<file path="config.mk">
export PLATFORM = asap7
export DESIGN_NAME = decoder_nxm_skid_flat
export DESIGN_NICKNAME = d
export VERILOG_FILES = /design/src/rtl/decoder_nxm_skid_pkg.sv /design/src/rtl/decoder_nxm_skid_if.sv /design/src/rtl/decoder_nxm_skid_buffer.sv /design/src/rtl/decoder_nxm_skid.sv /design/src/flat_wrapper.sv
export SDC_FILE = /design/constraint.sdc
export NUM_CORES = 1
export LEC_CHECK = 0
export ABC_AREA = 1
export BUFFER_PORTS_ARGS = -buffer_cell BUFx2_ASAP7_75t_R
export CORE_ASPECT_RATIO = 1.25
export CORE_MARGIN = 1
export CORE_UTILIZATION = 40
export CORNER = BC
export DETAILED_ROUTE_END_ITERATION = 10
export GPL_ROUTABILITY_DRIVEN = 0
export PLACE_DENSITY_LB_ADDON = 0.15
export SYNTH_ARGS = -nofsm -noshare
export SYNTH_HDL_FRONTEND = slang
export SYNTH_SLANG_ARGS = --single-unit
export TNS_END_PERCENT = 50
</file>
<file path="constraint.sdc">
# times in ps, capacitances in fF
create_clock -name clk -period 130 [get_ports clk]
set_input_delay 6.5 -clock clk [delete_from_list [all_inputs] [get_ports clk]]
set_output_delay 6.5 -clock clk [all_outputs]
set_load 3 [all_outputs]
</file>
<file path="src/rtl/decoder_nxm_skid_pkg.sv">
// Shared types and the decode function for the pipelined N-to-2^N decoder.
package decoder_nxm_skid_pkg;

  typedef enum logic {
    DEC_ONEHOT = 1'b0,
    DEC_THERMO = 1'b1
  } dec_mode_e;

  // The decode function works on the widest supported word; callers keep the low OUT_W bits.
  localparam int DEC_MAX_IN_W  = 8;
  localparam int DEC_MAX_OUT_W = 1 << DEC_MAX_IN_W;

  function automatic int dec_out_w(input int in_w);
    return 1 << in_w;
  endfunction

  function automatic logic [DEC_MAX_OUT_W-1:0] decode(
    input logic [DEC_MAX_IN_W-1:0] index,
    input logic                    enable,
    input dec_mode_e               mode,
    input int                      out_w
  );
    logic [DEC_MAX_OUT_W-1:0] word;
    word = '0;
    for (int i = 0; i < DEC_MAX_OUT_W; i++) begin
      if (enable && (i < out_w)) begin
        if (mode == DEC_ONEHOT) word[i] = (i == int'(index));
        else                    word[i] = (i <= int'(index));
      end
    end
    return word;
  endfunction

endpackage

</file>
<file path="src/rtl/decoder_nxm_skid_if.sv">
// Upstream request and downstream result handshake bundle for decoder_nxm_skid.
interface decoder_nxm_skid_if
  import decoder_nxm_skid_pkg::*;
#(
  parameter int IN_W = 2
);
  localparam int OUT_W = dec_out_w(IN_W);

  logic             in_valid;
  logic             in_ready;
  logic [IN_W-1:0]  in_index;
  logic             in_enable;
  logic             in_mode;
  logic             out_valid;
  logic             out_ready;
  logic [OUT_W-1:0] out_data;
  logic [IN_W-1:0]  out_index;

  modport slave (
    input  in_valid, in_index, in_enable, in_mode, out_ready,
    output in_ready, out_valid, out_data, out_index
  );

  modport master (
    output in_valid, in_index, in_enable, in_mode, out_ready,
    input  in_ready, out_valid, out_data, out_index
  );
endinterface

</file>
<file path="src/rtl/decoder_nxm_skid_buffer.sv">
// Two-entry skid buffer: main entry drives the outputs, skid entry absorbs one stalled beat.
module decoder_nxm_skid_buffer #(
  parameter int DATA_W = 8
) (
  input  logic              clk,
  input  logic              reset_n,
  input  logic              in_valid_i,
  output logic              in_ready_o,
  input  logic [DATA_W-1:0] in_data_i,
  output logic              out_valid_o,
  input  logic              out_ready_i,
  output logic [DATA_W-1:0] out_data_o
);

  logic              main_vld_q, main_vld_d;
  logic              skid_vld_q, skid_vld_d;
  logic [DATA_W-1:0] main_data_q, main_data_d;
  logic [DATA_W-1:0] skid_data_q, skid_data_d;
  logic              accept;
  logic              main_free;

  // in_ready comes straight from a flop, so out_ready never reaches it combinationally.
  assign accept    = in_valid_i && !skid_vld_q;
  assign main_free = !main_vld_q || out_ready_i;

  always_comb begin
    main_vld_d  = main_vld_q;
    main_data_d = main_data_q;
    skid_vld_d  = skid_vld_q;
    skid_data_d = skid_data_q;
    if (main_free) begin
      if (skid_vld_q) begin
        main_vld_d  = 1'b1;
        main_data_d = skid_data_q;
        skid_vld_d  = 1'b0;
      end else if (accept) begin
        main_vld_d  = 1'b1;
        main_data_d = in_data_i;
      end else begin
        main_vld_d  = 1'b0;
      end
    end else if (accept) begin
      skid_vld_d  = 1'b1;
      skid_data_d = in_data_i;
    end
  end

  always_ff @(posedge clk or negedge reset_n) begin
    if (!reset_n) begin
      main_vld_q  <= 1'b0;
      skid_vld_q  <= 1'b0;
      main_data_q <= '0;
      skid_data_q <= '0;
    end else begin
      main_vld_q  <= main_vld_d;
      skid_vld_q  <= skid_vld_d;
      main_data_q <= main_data_d;
      skid_data_q <= skid_data_d;
    end
  end

  assign in_ready_o  = !skid_vld_q;
  assign out_valid_o = main_vld_q;
  assign out_data_o  = main_data_q;

endmodule

</file>
<file path="src/rtl/decoder_nxm_skid.sv">
// N-to-2^N one-hot/thermometer decoder with a registered, back-pressured skid output.
module decoder_nxm_skid
  import decoder_nxm_skid_pkg::*;
#(
  parameter int IN_W = 2
) (
  input  logic               clk,
  input  logic               reset_n,
  decoder_nxm_skid_if.slave  bus
);

  localparam int OUT_W  = dec_out_w(IN_W);
  localparam int DATA_W = OUT_W + IN_W;

  logic [DEC_MAX_IN_W-1:0]  idx_wide;
  logic [DEC_MAX_OUT_W-1:0] dec_full;
  logic [OUT_W-1:0]         dec_word;
  logic [DATA_W-1:0]        out_word;

  always_comb begin
    idx_wide             = '0;
    idx_wide[IN_W-1:0]   = bus.in_index;
  end

  // Decoding happens before the buffer so only the accepted word is ever stored.
  assign dec_full = decode(idx_wide, bus.in_enable, dec_mode_e'(bus.in_mode), OUT_W);
  assign dec_word = dec_full[OUT_W-1:0];

  if (OUT_W < DEC_MAX_OUT_W) begin : g_hi_bits
    logic unused_hi;
    assign unused_hi = ^dec_full[DEC_MAX_OUT_W-1:OUT_W];
  end

  decoder_nxm_skid_buffer #(
    .DATA_W (DATA_W)
  ) u_skid (
    .clk         (clk),
    .reset_n     (reset_n),
    .in_valid_i  (bus.in_valid),
    .in_ready_o  (bus.in_ready),
    .in_data_i   ({dec_word, bus.in_index}),
    .out_valid_o (bus.out_valid),
    .out_ready_i (bus.out_ready),
    .out_data_o  (out_word)
  );

  assign bus.out_data  = out_word[DATA_W-1:IN_W];
  assign bus.out_index = out_word[IN_W-1:0];

endmodule

</file>
<file path="src/flat_wrapper.sv">
// flat-port wrapper written by rule: the top's interface ports become plain ports
module decoder_nxm_skid_flat import decoder_nxm_skid_pkg::*;
#(
  parameter int IN_W = 2
)
  (clk, reset_n, bus_in_valid, bus_in_index, bus_in_enable, bus_in_mode, bus_out_ready, bus_in_ready, bus_out_valid, bus_out_data, bus_out_index);
  decoder_nxm_skid_if #(.IN_W(IN_W)) bus_i ();
  input  logic clk;
  input  logic reset_n;
  input wire logic [$bits(bus_i.in_valid)-1:0] bus_in_valid;
  input wire logic [$bits(bus_i.in_index)-1:0] bus_in_index;
  input wire logic [$bits(bus_i.in_enable)-1:0] bus_in_enable;
  input wire logic [$bits(bus_i.in_mode)-1:0] bus_in_mode;
  input wire logic [$bits(bus_i.out_ready)-1:0] bus_out_ready;
  output wire logic [$bits(bus_i.in_ready)-1:0] bus_in_ready;
  output wire logic [$bits(bus_i.out_valid)-1:0] bus_out_valid;
  output wire logic [$bits(bus_i.out_data)-1:0] bus_out_data;
  output wire logic [$bits(bus_i.out_index)-1:0] bus_out_index;
  assign bus_i.in_valid = bus_in_valid;
  assign bus_i.in_index = bus_in_index;
  assign bus_i.in_enable = bus_in_enable;
  assign bus_i.in_mode = bus_in_mode;
  assign bus_i.out_ready = bus_out_ready;
  assign bus_in_ready = bus_i.in_ready;
  assign bus_out_valid = bus_i.out_valid;
  assign bus_out_data = bus_i.out_data;
  assign bus_out_index = bus_i.out_index;
  decoder_nxm_skid #(.IN_W(IN_W)) u_core (.clk(clk), .reset_n(reset_n), .bus(bus_i));
endmodule
</file>
; ---- Word-level counts from Yosys, hierarchy flattened
; Cells that the tools add are included.
[word_totals]
out_inout_bits = 8
register_bits = 14
in_bits = 8
wordCells = 34
[op_classes]
order_cmp = 3
bitwise = 1
n_mux = 14
n_eq_ne = 3
n_reduce_logical = 9
[ops]
columns = op, n
row1 = $mux W1, 12
row2 = $mux W6, 2
row3 = $logic_not A8 Y1, 1
row4 = $eq A2 B2 Y1 const A, 2
row5 = $le A2 B2 Y1 const A, 2
row6 = $reduce_and A2 Y1, 2
row7 = $reduce_bool A2 Y1, 2
row8 = $eq A1 B2 Y1 const A, 1
row9 = $le A1 B2 Y1 const A, 1
row10 = $logic_not A1 Y1, 2
row11 = $logic_and A1 B1 Y1, 1
row12 = $logic_or A1 B1 Y1, 1
row13 = $not A1 Y1, 1

; ---- Longest topological paths before layout
; Gate-level depths: netlist of the first run.
[depth]
depth_word = 5
depth_mapped = 5
depth_no_buf = 5

; ---- Cells and area by module
; From an unflattened synthesis of the first run, not the netlist that was laid out.
[hier_totals]
hier_cells = 92
area_unflattened_um2 = 12.903
[by_module_without_submodules]
columns = module, area_per_inst_um2, seq_area_each_um2, cells_each, n_inst
row1 = decoder_nxm_skid_buffer, 12.058, 5.307, 82, 1
row2 = decoder_nxm_skid, 0.846, 0.000, 10, 1

; ---- Worst setup path after synthesis of the first run
; No wires, ideal clock.
[synth_timing]
path_kind = reg2reg
start = register u_core.u_skid.skid_vld_q
end = register u_core.u_skid.main_data_q[4], in the netlist u_core.u_skid.out_data_o[4]
synth_period_minus_slack_ps = 145.6
stages_incl_launch_ff = 6
required_time_ps = 114.9
setup_slack_ps = -15.6
arrival_ps = 130.5
path_buffers = 1
setup_ps = 15.1
cell_sequence = DFFASRHQNx1 > BUFx6f > NAND2x2 > NAND2x2 > NOR2x1 > AOI21x1
[synth_between]
elab_chain_len = 4
word_cells_on_any_way = 5
cone_classes = mux: 1 / reduce/logical: 4
[synth_rtl]
columns = item, line
row1 = from (decl), decoder_nxm_skid_buffer.sv:16  ; logic skid_vld_q, skid_vld_d;
row2 = from (signal assigned), decoder_nxm_skid_buffer.sv:56  ; skid_vld_q <= skid_vld_d;
row3 = $logic_not A1 Y1, decoder_nxm_skid_buffer.sv:23  ; assign accept = in_valid_i && !skid_vld_q;
row4 = $logic_and A1 B1 Y1, decoder_nxm_skid_buffer.sv:23
row5 = $reduce_bool A2 Y1 (no source line), -
row6 = $reduce_and A2 Y1 (no source line), -
row7 = to (signal assigned), decoder_nxm_skid_buffer.sv:57  ; main_data_q <= main_data_d;
row8 = to (decl), decoder_nxm_skid_buffer.sv:17  ; logic [DATA_W-1:0] main_data_q, main_data_d;
; Parallel ways exist; a longest one is shown, timed or not.
; A chain may end at the register's enable or synchronous reset.

; ---- Worst setup path in the final report of the first run
[layout_timing]
start = register u_core.u_skid.skid_vld_q
end = register u_core.u_skid.main_data_q[0], in the netlist u_core.u_skid.out_data_o[0]
; The elaborated chain is that of the path after synthesis.

==> flow_metrics.tcl, run 1 <==
set metrics [dict create \
    synth_cells 86 \
    min_period_over_period_pct 104 \
    synth_seq_area_share_pct 43.9 \
    holdWs_ps 0.292 \
    crit_fanout 8 \
    hold_class "in -> async" \
    grt_pass1_wl_um 342 \
    routed_wl_um 190 \
    yosys_register_bits 14 \
    dp.cells 160 \
    wl_m4_um 9 \
    synthXorXnorAreaFrac_pct 0 \
    insertion_delay_ps 31 \
    worst_pin_slew_ps 49.3 \
    power_density_mw_per_mm2 29400 \
    start_kind "flop" \
    wl_per_cell_um 1.11 \
    syn_area_per_cell_um2 0.141 \
    synthDistinctLibCells 14 \
    portBuffers 15 \
    maxCapViolCount 0 \
    diodes 0 \
    clk_path_buf_depth 2 \
    num_rows 22 \
    r2r-start "u_core.u_skid.skid_vld_q" \
    synth_top_area_share_pct 43.9 \
    drc 0 \
    slew_viol_final 0 \
    synthSimpleGateAreaFrac_pct 26.1 \
    endpoint "u_core.u_skid.out_data_o[0]" \
    cts_buffers 3 \
    preCtsSetupSlack_ps -4.52 \
    ir_drop_mv 11.5 \
    synth_fa_ha_area_share_pct 0 \
    cts.sinks 14 \
    finalSetupTns_ps -27.4 \
    drtIter0Drc 1 \
    critPathKind "reg -> reg" \
    critPathLaunch "u_core.u_skid.skid_vld_q" \
    dr_total_vias 815 \
    worstPathRequired_ps 148 \
    antenna_left 0 \
    yosys_warnings 1 \
    fin_util_pct 55.9 \
    hold_viol 0 \
    r2r_end "u_core.u_skid.out_data_o[0]" \
    drtPass1Iterations 2 \
    finalSetupViolations 10 \
    dieArea_um2 56.3 \
    drive_gt1_share_pct 30.7 \
    wl_m3_um 96 \
    violations "setup timing" \
    grt_setup_unrepaired "true" \
    grt_pass1_vias 827 \
    start_util_pct 41.9 \
    track_usage_pct 4.62 \
    syn2layout_area_growth_pct 33.5 \
    overflow 0 \
    avgViaCountPerCell 4.77 \
    core_um2 28.9 \
    clk_pin_slew_ps 19 \
    cts_root_buffer "BUFx2" \
    place_hpwl_um 158 \
    grt_max_degree 15 \
    period_needed_ps 135 \
    synth_compound_area_share_pct 22.9 \
    fin_skew_ps 2.17 \
    htreeDepth 1 \
    status "finished with violations" \
    dieHeight_um 8.15 \
    nets 136 \
    rrSetupSlack_ps -5 \
    synth_area_um2 12.1 \
    cts_tree "built" \
    fin_cells 171 \
    io_pins 16 \
    max-slew-margin-rel_pct 84.6 \
    synth_area_leaders "DFFASRHQNx1 44%, OAI21x1 9.7%, NAND2x1 8.7%" \
    fin_ws_ps -5.01 \
    max_clock_freq_ghz 7.41 \
    synth_top_cell_by_area "DFFASRHQNx1" \
    synth_comb_area_leader "simple AND/OR/NAND/NOR gates" \
    reg2reg_depth 4 \
    leakagePower_nw 7.27 \
    wl_m2_um 72 \
    die_x_um 6.92 \
    cp-end-kind "flop" \
    arrival_ps 153 \
]
## power by group
group	switching, mW	leakage [nW]	internal [mW]	total, mW
combinational	0.103	5.39	0.0678	0.170
clock	0.0534	0.283	0.0656	0.119
sequential	0.0157	1.59	0.170	0.185
## cell families after synthesis
family                 count (synthesis)
and+or+nand+nor                       30
other                                  1
buffers and inverters                 15
AOI/OAI and AO/OA                     26
DFF                                   14
## stage by stage
step / total power [mW] / area, um2
4_1_cts: 0.477 / 16.1
3_3_place_gp: 0.355 / 15.2
2_1_floorplan: 0.315 / 12.7
3_5_place_dp: 0.356 / 15.2
6_report: 0.475 / 16.1
5_1_grt: 0.491 / 16.1
## registers in the layout (all words and copies together), names as in the netlist
name	cells
u_core.u_skid.skid_vld_q	1
u_core.u_skid.skid_data_q	6
u_core.u_skid.out_data_o	6
u_core.u_skid.out_valid_o	1
## critical path, cell delays in order (launching register included)
cell and delay (ps):
DFFASRHQNx1 59, INVx2 24, NOR2x1 11, AO21x1 18, OAI21x1 9
## worst min-delay path by stage
stage	end	slack [ps]	depth (start not counted)
floorplan	u_core.u_skid.out_data_o[0]	-10	0
global placement	u_core.u_skid.out_valid_o	11	1
detailed placement	u_core.u_skid.out_valid_o	11	1
CTS	u_core.u_skid.skid_vld_q	0.07	3
global route	u_core.u_skid.skid_vld_q	0.5	3
finish	u_core.u_skid.skid_vld_q	0.3	3
## Yosys cell counts
cell,number
AND2x2,3
AO21x1,9
AOI21x1,7
BUFx6f,1
DFFASRHQNx1,14
INVx1,11
INVx2,2
INVx3,1
NAND2x1,12
NAND2x2,4
NAND3x1,4
NOR2x1,7
OAI21x1,10
TIEHIx1,1
## layout make-up
class / instances / area (um2)
tie: 14 / 0.612
tap: 44 / 1.28
multi-input combinational: 56 / 5.92
timing repair buffer: 25 / 1.95
fill: 175 / 12.7
sequential: 14 / 5.31
clock buffer: 4 / 0.394
inverter: 14 / 0.671
## timing repair
item,CTS,global route
pin swaps,1,1
hold buffers,5,0
endpoints found under the setup margin,12,12
hold endpoints to repair,18,0
setup buffers,1,1
gates resized for setup,0,0
## cells in the final DEF, fill, tap and decap left out, drive strengths merged
| master | synthesis | routed |
|---|---|---|
| BUF | 1 | 29 |
| NAND2 | 16 | 16 |
| DFFASRHQN | 14 | 14 |
| TIEHI | 1 | 14 |
| INV | 14 | 14 |
| OAI21 | 10 | 10 |
| AO21 | 9 | 9 |
| NOR2 | 7 | 7 |
| AOI21 | 7 | 7 |
| NAND3 | 4 | 4 |
| AND2 | 3 | 3 |
## metal layers
layer  up-vias  GRT usage (%)  share of wire (%)
M5           0           2.60                5.8
M4          14           1.37                4.7
M2         435           9.37                 38
M3          27           9.27                 51
M1         339              -                  -
M6           0              0                  0
M7           -              0                  0
(Power assumes the default switching activity.)
==> run 2: changes to the inputs <==
Settings changed: HOLD_SLACK_MARGIN set to 6.0.
==> flow_metrics.tcl, run 2 (same netlist as run 1, synthesis figures left out) <==
set metrics [dict create \
    hold_class "in -> reg" \
    maxCapViolCount 0 \
    crit_path_top_delay_cell "DFFASRHQNx1" \
    insertion_delay_ps 31 \
    status "finished with violations" \
    nets 139 \
    dieHeight_um 8.15 \
    place_area_um2 15.2 \
    critPathKind "reg -> reg" \
    wl_per_cell_um 1.13 \
    violations "setup timing" \
    fin_ws_ps -5.57 \
    cts.sinks 14 \
    cts_root_buffer "BUFx2" \
    grt_pass1_vias 841 \
    critPathLaunch "u_core.u_skid.skid_vld_q" \
    num_rows 22 \
    hold_viol 0 \
    rrSetupSlack_ps -6 \
    worst-path-buf-inv 1 \
    top_usage_layer "M2" \
    min_period_over_period_pct 104 \
    cts_buffers 3 \
    worstPathRequired_ps 148 \
    final_area_um2 16.4 \
    overflow 0 \
    drc 0 \
    drtPass1Iterations 1 \
    final_cell_mix "26 x BUFx2, 14 x DFFASRHQNx1, 14 x TIEHIx1" \
    track_usage_pct 4.69 \
    grtUsagem3_pct 9.38 \
    crit_chain "INVx2 -> NOR2x1 -> AO21x1 -> OAI21x1" \
    start_kind "flop" \
    use_m4_pct 1.37 \
    grt_pass1_wl_um 348 \
    slew_viol_final 0 \
    syn2layout_area_growth_pct 35.3 \
    start_util_pct 41.9 \
    leakagePower_nw 7.40 \
    r2r-start "u_core.u_skid.skid_vld_q" \
    io_pins 16 \
    use_m2_pct 9.57 \
    p_total_mw 0.477 \
    antenna_left 0 \
    place_hpwl_um 158 \
    cpPeakStageDelay_ps 59 \
    n_fill_cell 176 \
    preCtsSetupSlack_ps -4.52 \
    worst_pin_slew_ps 50.7 \
    ir_drop_mv 11.6 \
    routed_wl_um 197 \
    max_clock_freq_ghz 7.38 \
    finalSetupViolations 11 \
    holdWs_ps 6.51 \
    fin_cells 174 \
    arrival_ps 153 \
    avgViaCountPerCell 4.94 \
    drive_gt1_share_pct 32.3 \
    layout.cells.most_common "BUFx2" \
    grt_setup_unrepaired "true" \
    finalSetupTns_ps -35.4 \
    core_um2 28.9 \
    diodes 0 \
    period_needed_ps 136 \
    htreeDepth 1 \
    fin_util_pct 56.7 \
    path_delay_family "flip-flops" \
    crit_fanout 8 \
    grt_max_degree 15 \
    portBuffers 15 \
    dp.cells 160 \
    dieArea_um2 56.3 \
    dr_total_vias 859 \
    die_x_um 6.92 \
    max-slew-margin-rel_pct 84.2 \
    power_density_mw_per_mm2 29200 \
    fin_skew_ps 2.28 \
    drtIter0Drc 0 \
    hold_start "bus_in_enable" \
    cp-end-kind "flop" \
    clk_pin_slew_ps 19 \
    clk_path_buf_depth 2 \
    cts_tree "built" \
]
## run 2: changes by cell type in the layout (fill, tap and decap cells not counted), sizes merged
cell	delta
BUF	+3
## run 2: worst paths after layout
path	to	depth (start not counted)
max	u_core.u_skid.out_data_o[0]	4
min	u_core.u_skid.skid_data_q[2]	5
max reg2reg	u_core.u_skid.out_data_o[0]	4
min reg2reg	u_core.u_skid.out_data_o[5]	3
max in group asynchronous	u_core.u_skid.skid_data_q[3]	4
min in group asynchronous	u_core.u_skid.skid_vld_q	4
## run 2: report_power, final
group / switching (mW) / total [mW] / internal, mW
registers: 0.0158 / 0.186 / 0.170
logic: 0.104 / 0.173 / 0.0693
clock network: 0.0534 / 0.119 / 0.0656
## run 2: final cells by class
| class | instances | area [um2] | area share [%] |
|---|---|---|---|
| Multi-Input combinational cell | 56 | 5.92 | 36.2 |
| Sequential cell | 14 | 5.31 | 32.4 |
| Timing Repair Buffer | 28 | 2.17 | 13.3 |
| Tap cell | 44 | 1.28 | 7.84 |
| Inverter | 14 | 0.671 | 4.10 |
| Tie cell | 14 | 0.612 | 3.74 |
| Clock buffer | 4 | 0.394 | 2.41 |
## run 2: metal layers
metal / wire length, um / up-vias
M4: 7 / 14
M5: 12 / 0
M3: 100 / 27
M6: 0 / 0
M1: - / 345
M2: 77 / 473
M7: 0 / -
## run 2: worst reg2reg max path, stage delays in order (launching register included)
cell	delay (ps)
DFFASRHQNx1	59
INVx2	24
NOR2x1	12
AO21x1	18
OAI21x1	9
## run 2: what timing repair did
item | CTS | global route
endpoints found under the hold margin | 20 | 0
setup endpoints to repair | 12 | 12
pin swaps | 1 | 1
resized for setup | 0 | 0
setup buffers | 1 | 1
hold buffers | 8 | 0
==> run 3: changes to the inputs <==
Settings changed: SKIP_LAST_GASP set to 1.
==> flow_metrics.tcl, run 3 (same netlist as run 1, synthesis figures left out) <==
set metrics [dict create \
    cp-end-kind "flop" \
    layout.cells.most_common "BUFx2" \
    drtPass1Iterations 1 \
    grt_pass1_vias 840 \
    preCtsSetupSlack_ps -4.52 \
    status "finished with violations" \
    portBuffers 15 \
    finalSetupTns_ps -36.5 \
    crit_fanout 8 \
    track_usage_pct 4.69 \
    start_util_pct 41.9 \
    core_um2 28.9 \
    clk_pin_slew_ps 19 \
    arrival_ps 154 \
    dr_total_vias 862 \
    critPathKind "reg -> reg" \
    syn2layout_area_growth_pct 35.3 \
    diodes 0 \
    slew_viol_final 0 \
    max-slew-margin-rel_pct 84.2 \
    grt_setup_unrepaired "true" \
    cts_resized 0 \
    nets 139 \
    final_cell_mix "26 x BUFx2, 14 x DFFASRHQNx1, 14 x TIEHIx1" \
    ir_drop_mv 11.6 \
    leakagePower_nw 7.40 \
    maxCapViolCount 0 \
    routed_wl_um 198 \
    hold_viol 0 \
    worst_pin_slew_ps 50.4 \
    worstPathRequired_ps 148 \
    wl_per_cell_um 1.14 \
    hold_path_depth 5 \
    dieHeight_um 8.15 \
    antenna_left 0 \
    htreeDepth 1 \
    dieArea_um2 56.3 \
    fin_ws_ps -5.64 \
    start_kind "flop" \
    reg2reg_depth 4 \
    drive_gt1_share_pct 32.3 \
    max_clock_freq_ghz 7.37 \
    fin_skew_ps 2.31 \
    violations "setup timing" \
    place_hpwl_um 158 \
    drtIter0Drc 0 \
    io_pins 16 \
    insertion_delay_ps 31 \
    die_x_um 6.92 \
    min_period_over_period_pct 104 \
    grt_pass1_wl_um 348 \
    grt_max_degree 15 \
    drc 0 \
    cts.sinks 14 \
    num_rows 22 \
    clk_path_buf_depth 2 \
    hold_class "in -> reg" \
    period_needed_ps 136 \
    power_density_mw_per_mm2 29200 \
    cts_root_buffer "BUFx2" \
    overflow 0 \
    cts_buffers 3 \
    cts_tree "built" \
    avgViaCountPerCell 4.95 \
    finalSetupViolations 12 \
]
-- run 3: power breakdown --
part,total [mW],internal [mW],switching (mW)
clock network,0.119,0.0656,0.0534
logic,0.173,0.0693,0.104
registers,0.185,0.170,0.0158
total,0.477,0.305,0.173
-- run 3: area by class of cell --
cell class	count	area, um2
clock buffer	4	0.394
fill	176	12.5
inverter	14	0.671
multi-input combinational	56	5.92
sequential	14	5.31
tap	44	1.28
tie	14	0.612
timing repair buffer	28	2.17
-- run 3: worst paths after layout --
path,startpoint,endpoint,slack (ps)
max reg2reg,u_core.u_skid.skid_vld_q,u_core.u_skid.out_data_o[0],-6
min in group asynchronous,reset_n,u_core.u_skid.skid_vld_q,12
max,u_core.u_skid.skid_vld_q,u_core.u_skid.out_data_o[0],-6
min reg2reg,u_core.u_skid.out_data_o[5],u_core.u_skid.out_data_o[5],46
max in group asynchronous,reset_n,u_core.u_skid.skid_data_q[3],106
min,bus_in_enable,u_core.u_skid.skid_data_q[2],7
-- run 3: per-stage QoR --
step / instance area, um2 / hold WS, ps / total power [mW] / std cells / util [%]
final: 16.4 / 6.51 / 0.477 / 174 / 56.7
after global placement: 15.2 / 11.3 / 0.355 / 160 / 52.7
after floorplan: 12.7 / -10.4 / 0.315 / 99 / -
after detailed placement: 15.2 / 11.4 / 0.356 / 160 / 52.7
after global routing: 16.4 / 6.64 / 0.493 / 174 / 56.7
after CTS: 16.3 / 6.01 / 0.479 / 173 / 56.4
-- run 3: timing repair --
item | 4_1_cts | 5_1_grt
setup buffers | 1 | 1
hold buffers | 8 | 0
endpoints found under the hold margin | 20 | 0
endpoints found under the setup margin | 12 | 12
-- run 3: critical path, stage by stage (launching register included) --
cell,delay (ps)
DFFASRHQNx1,59
INVx2,24
NOR2x1,11
AO21x1,18
OAI21x1,9
-- run 3: per-layer routing --
| layer | vias up | share of wire, % | GRT usage (%) | wire length (um) |
|---|---|---|---|---|
| M4 | 14 | 4.0 | 1.37 | 8 |
| M2 | 472 | 38 | 9.63 | 76 |
| M5 | 0 | 6.1 | 2.68 | 12 |
| M6 | 0 | 0 | 0 | 0 |
| M7 | - | 0 | 0 | 0 |
| M1 | 345 | - | - | - |
| M3 | 31 | 51 | 9.32 | 100 |
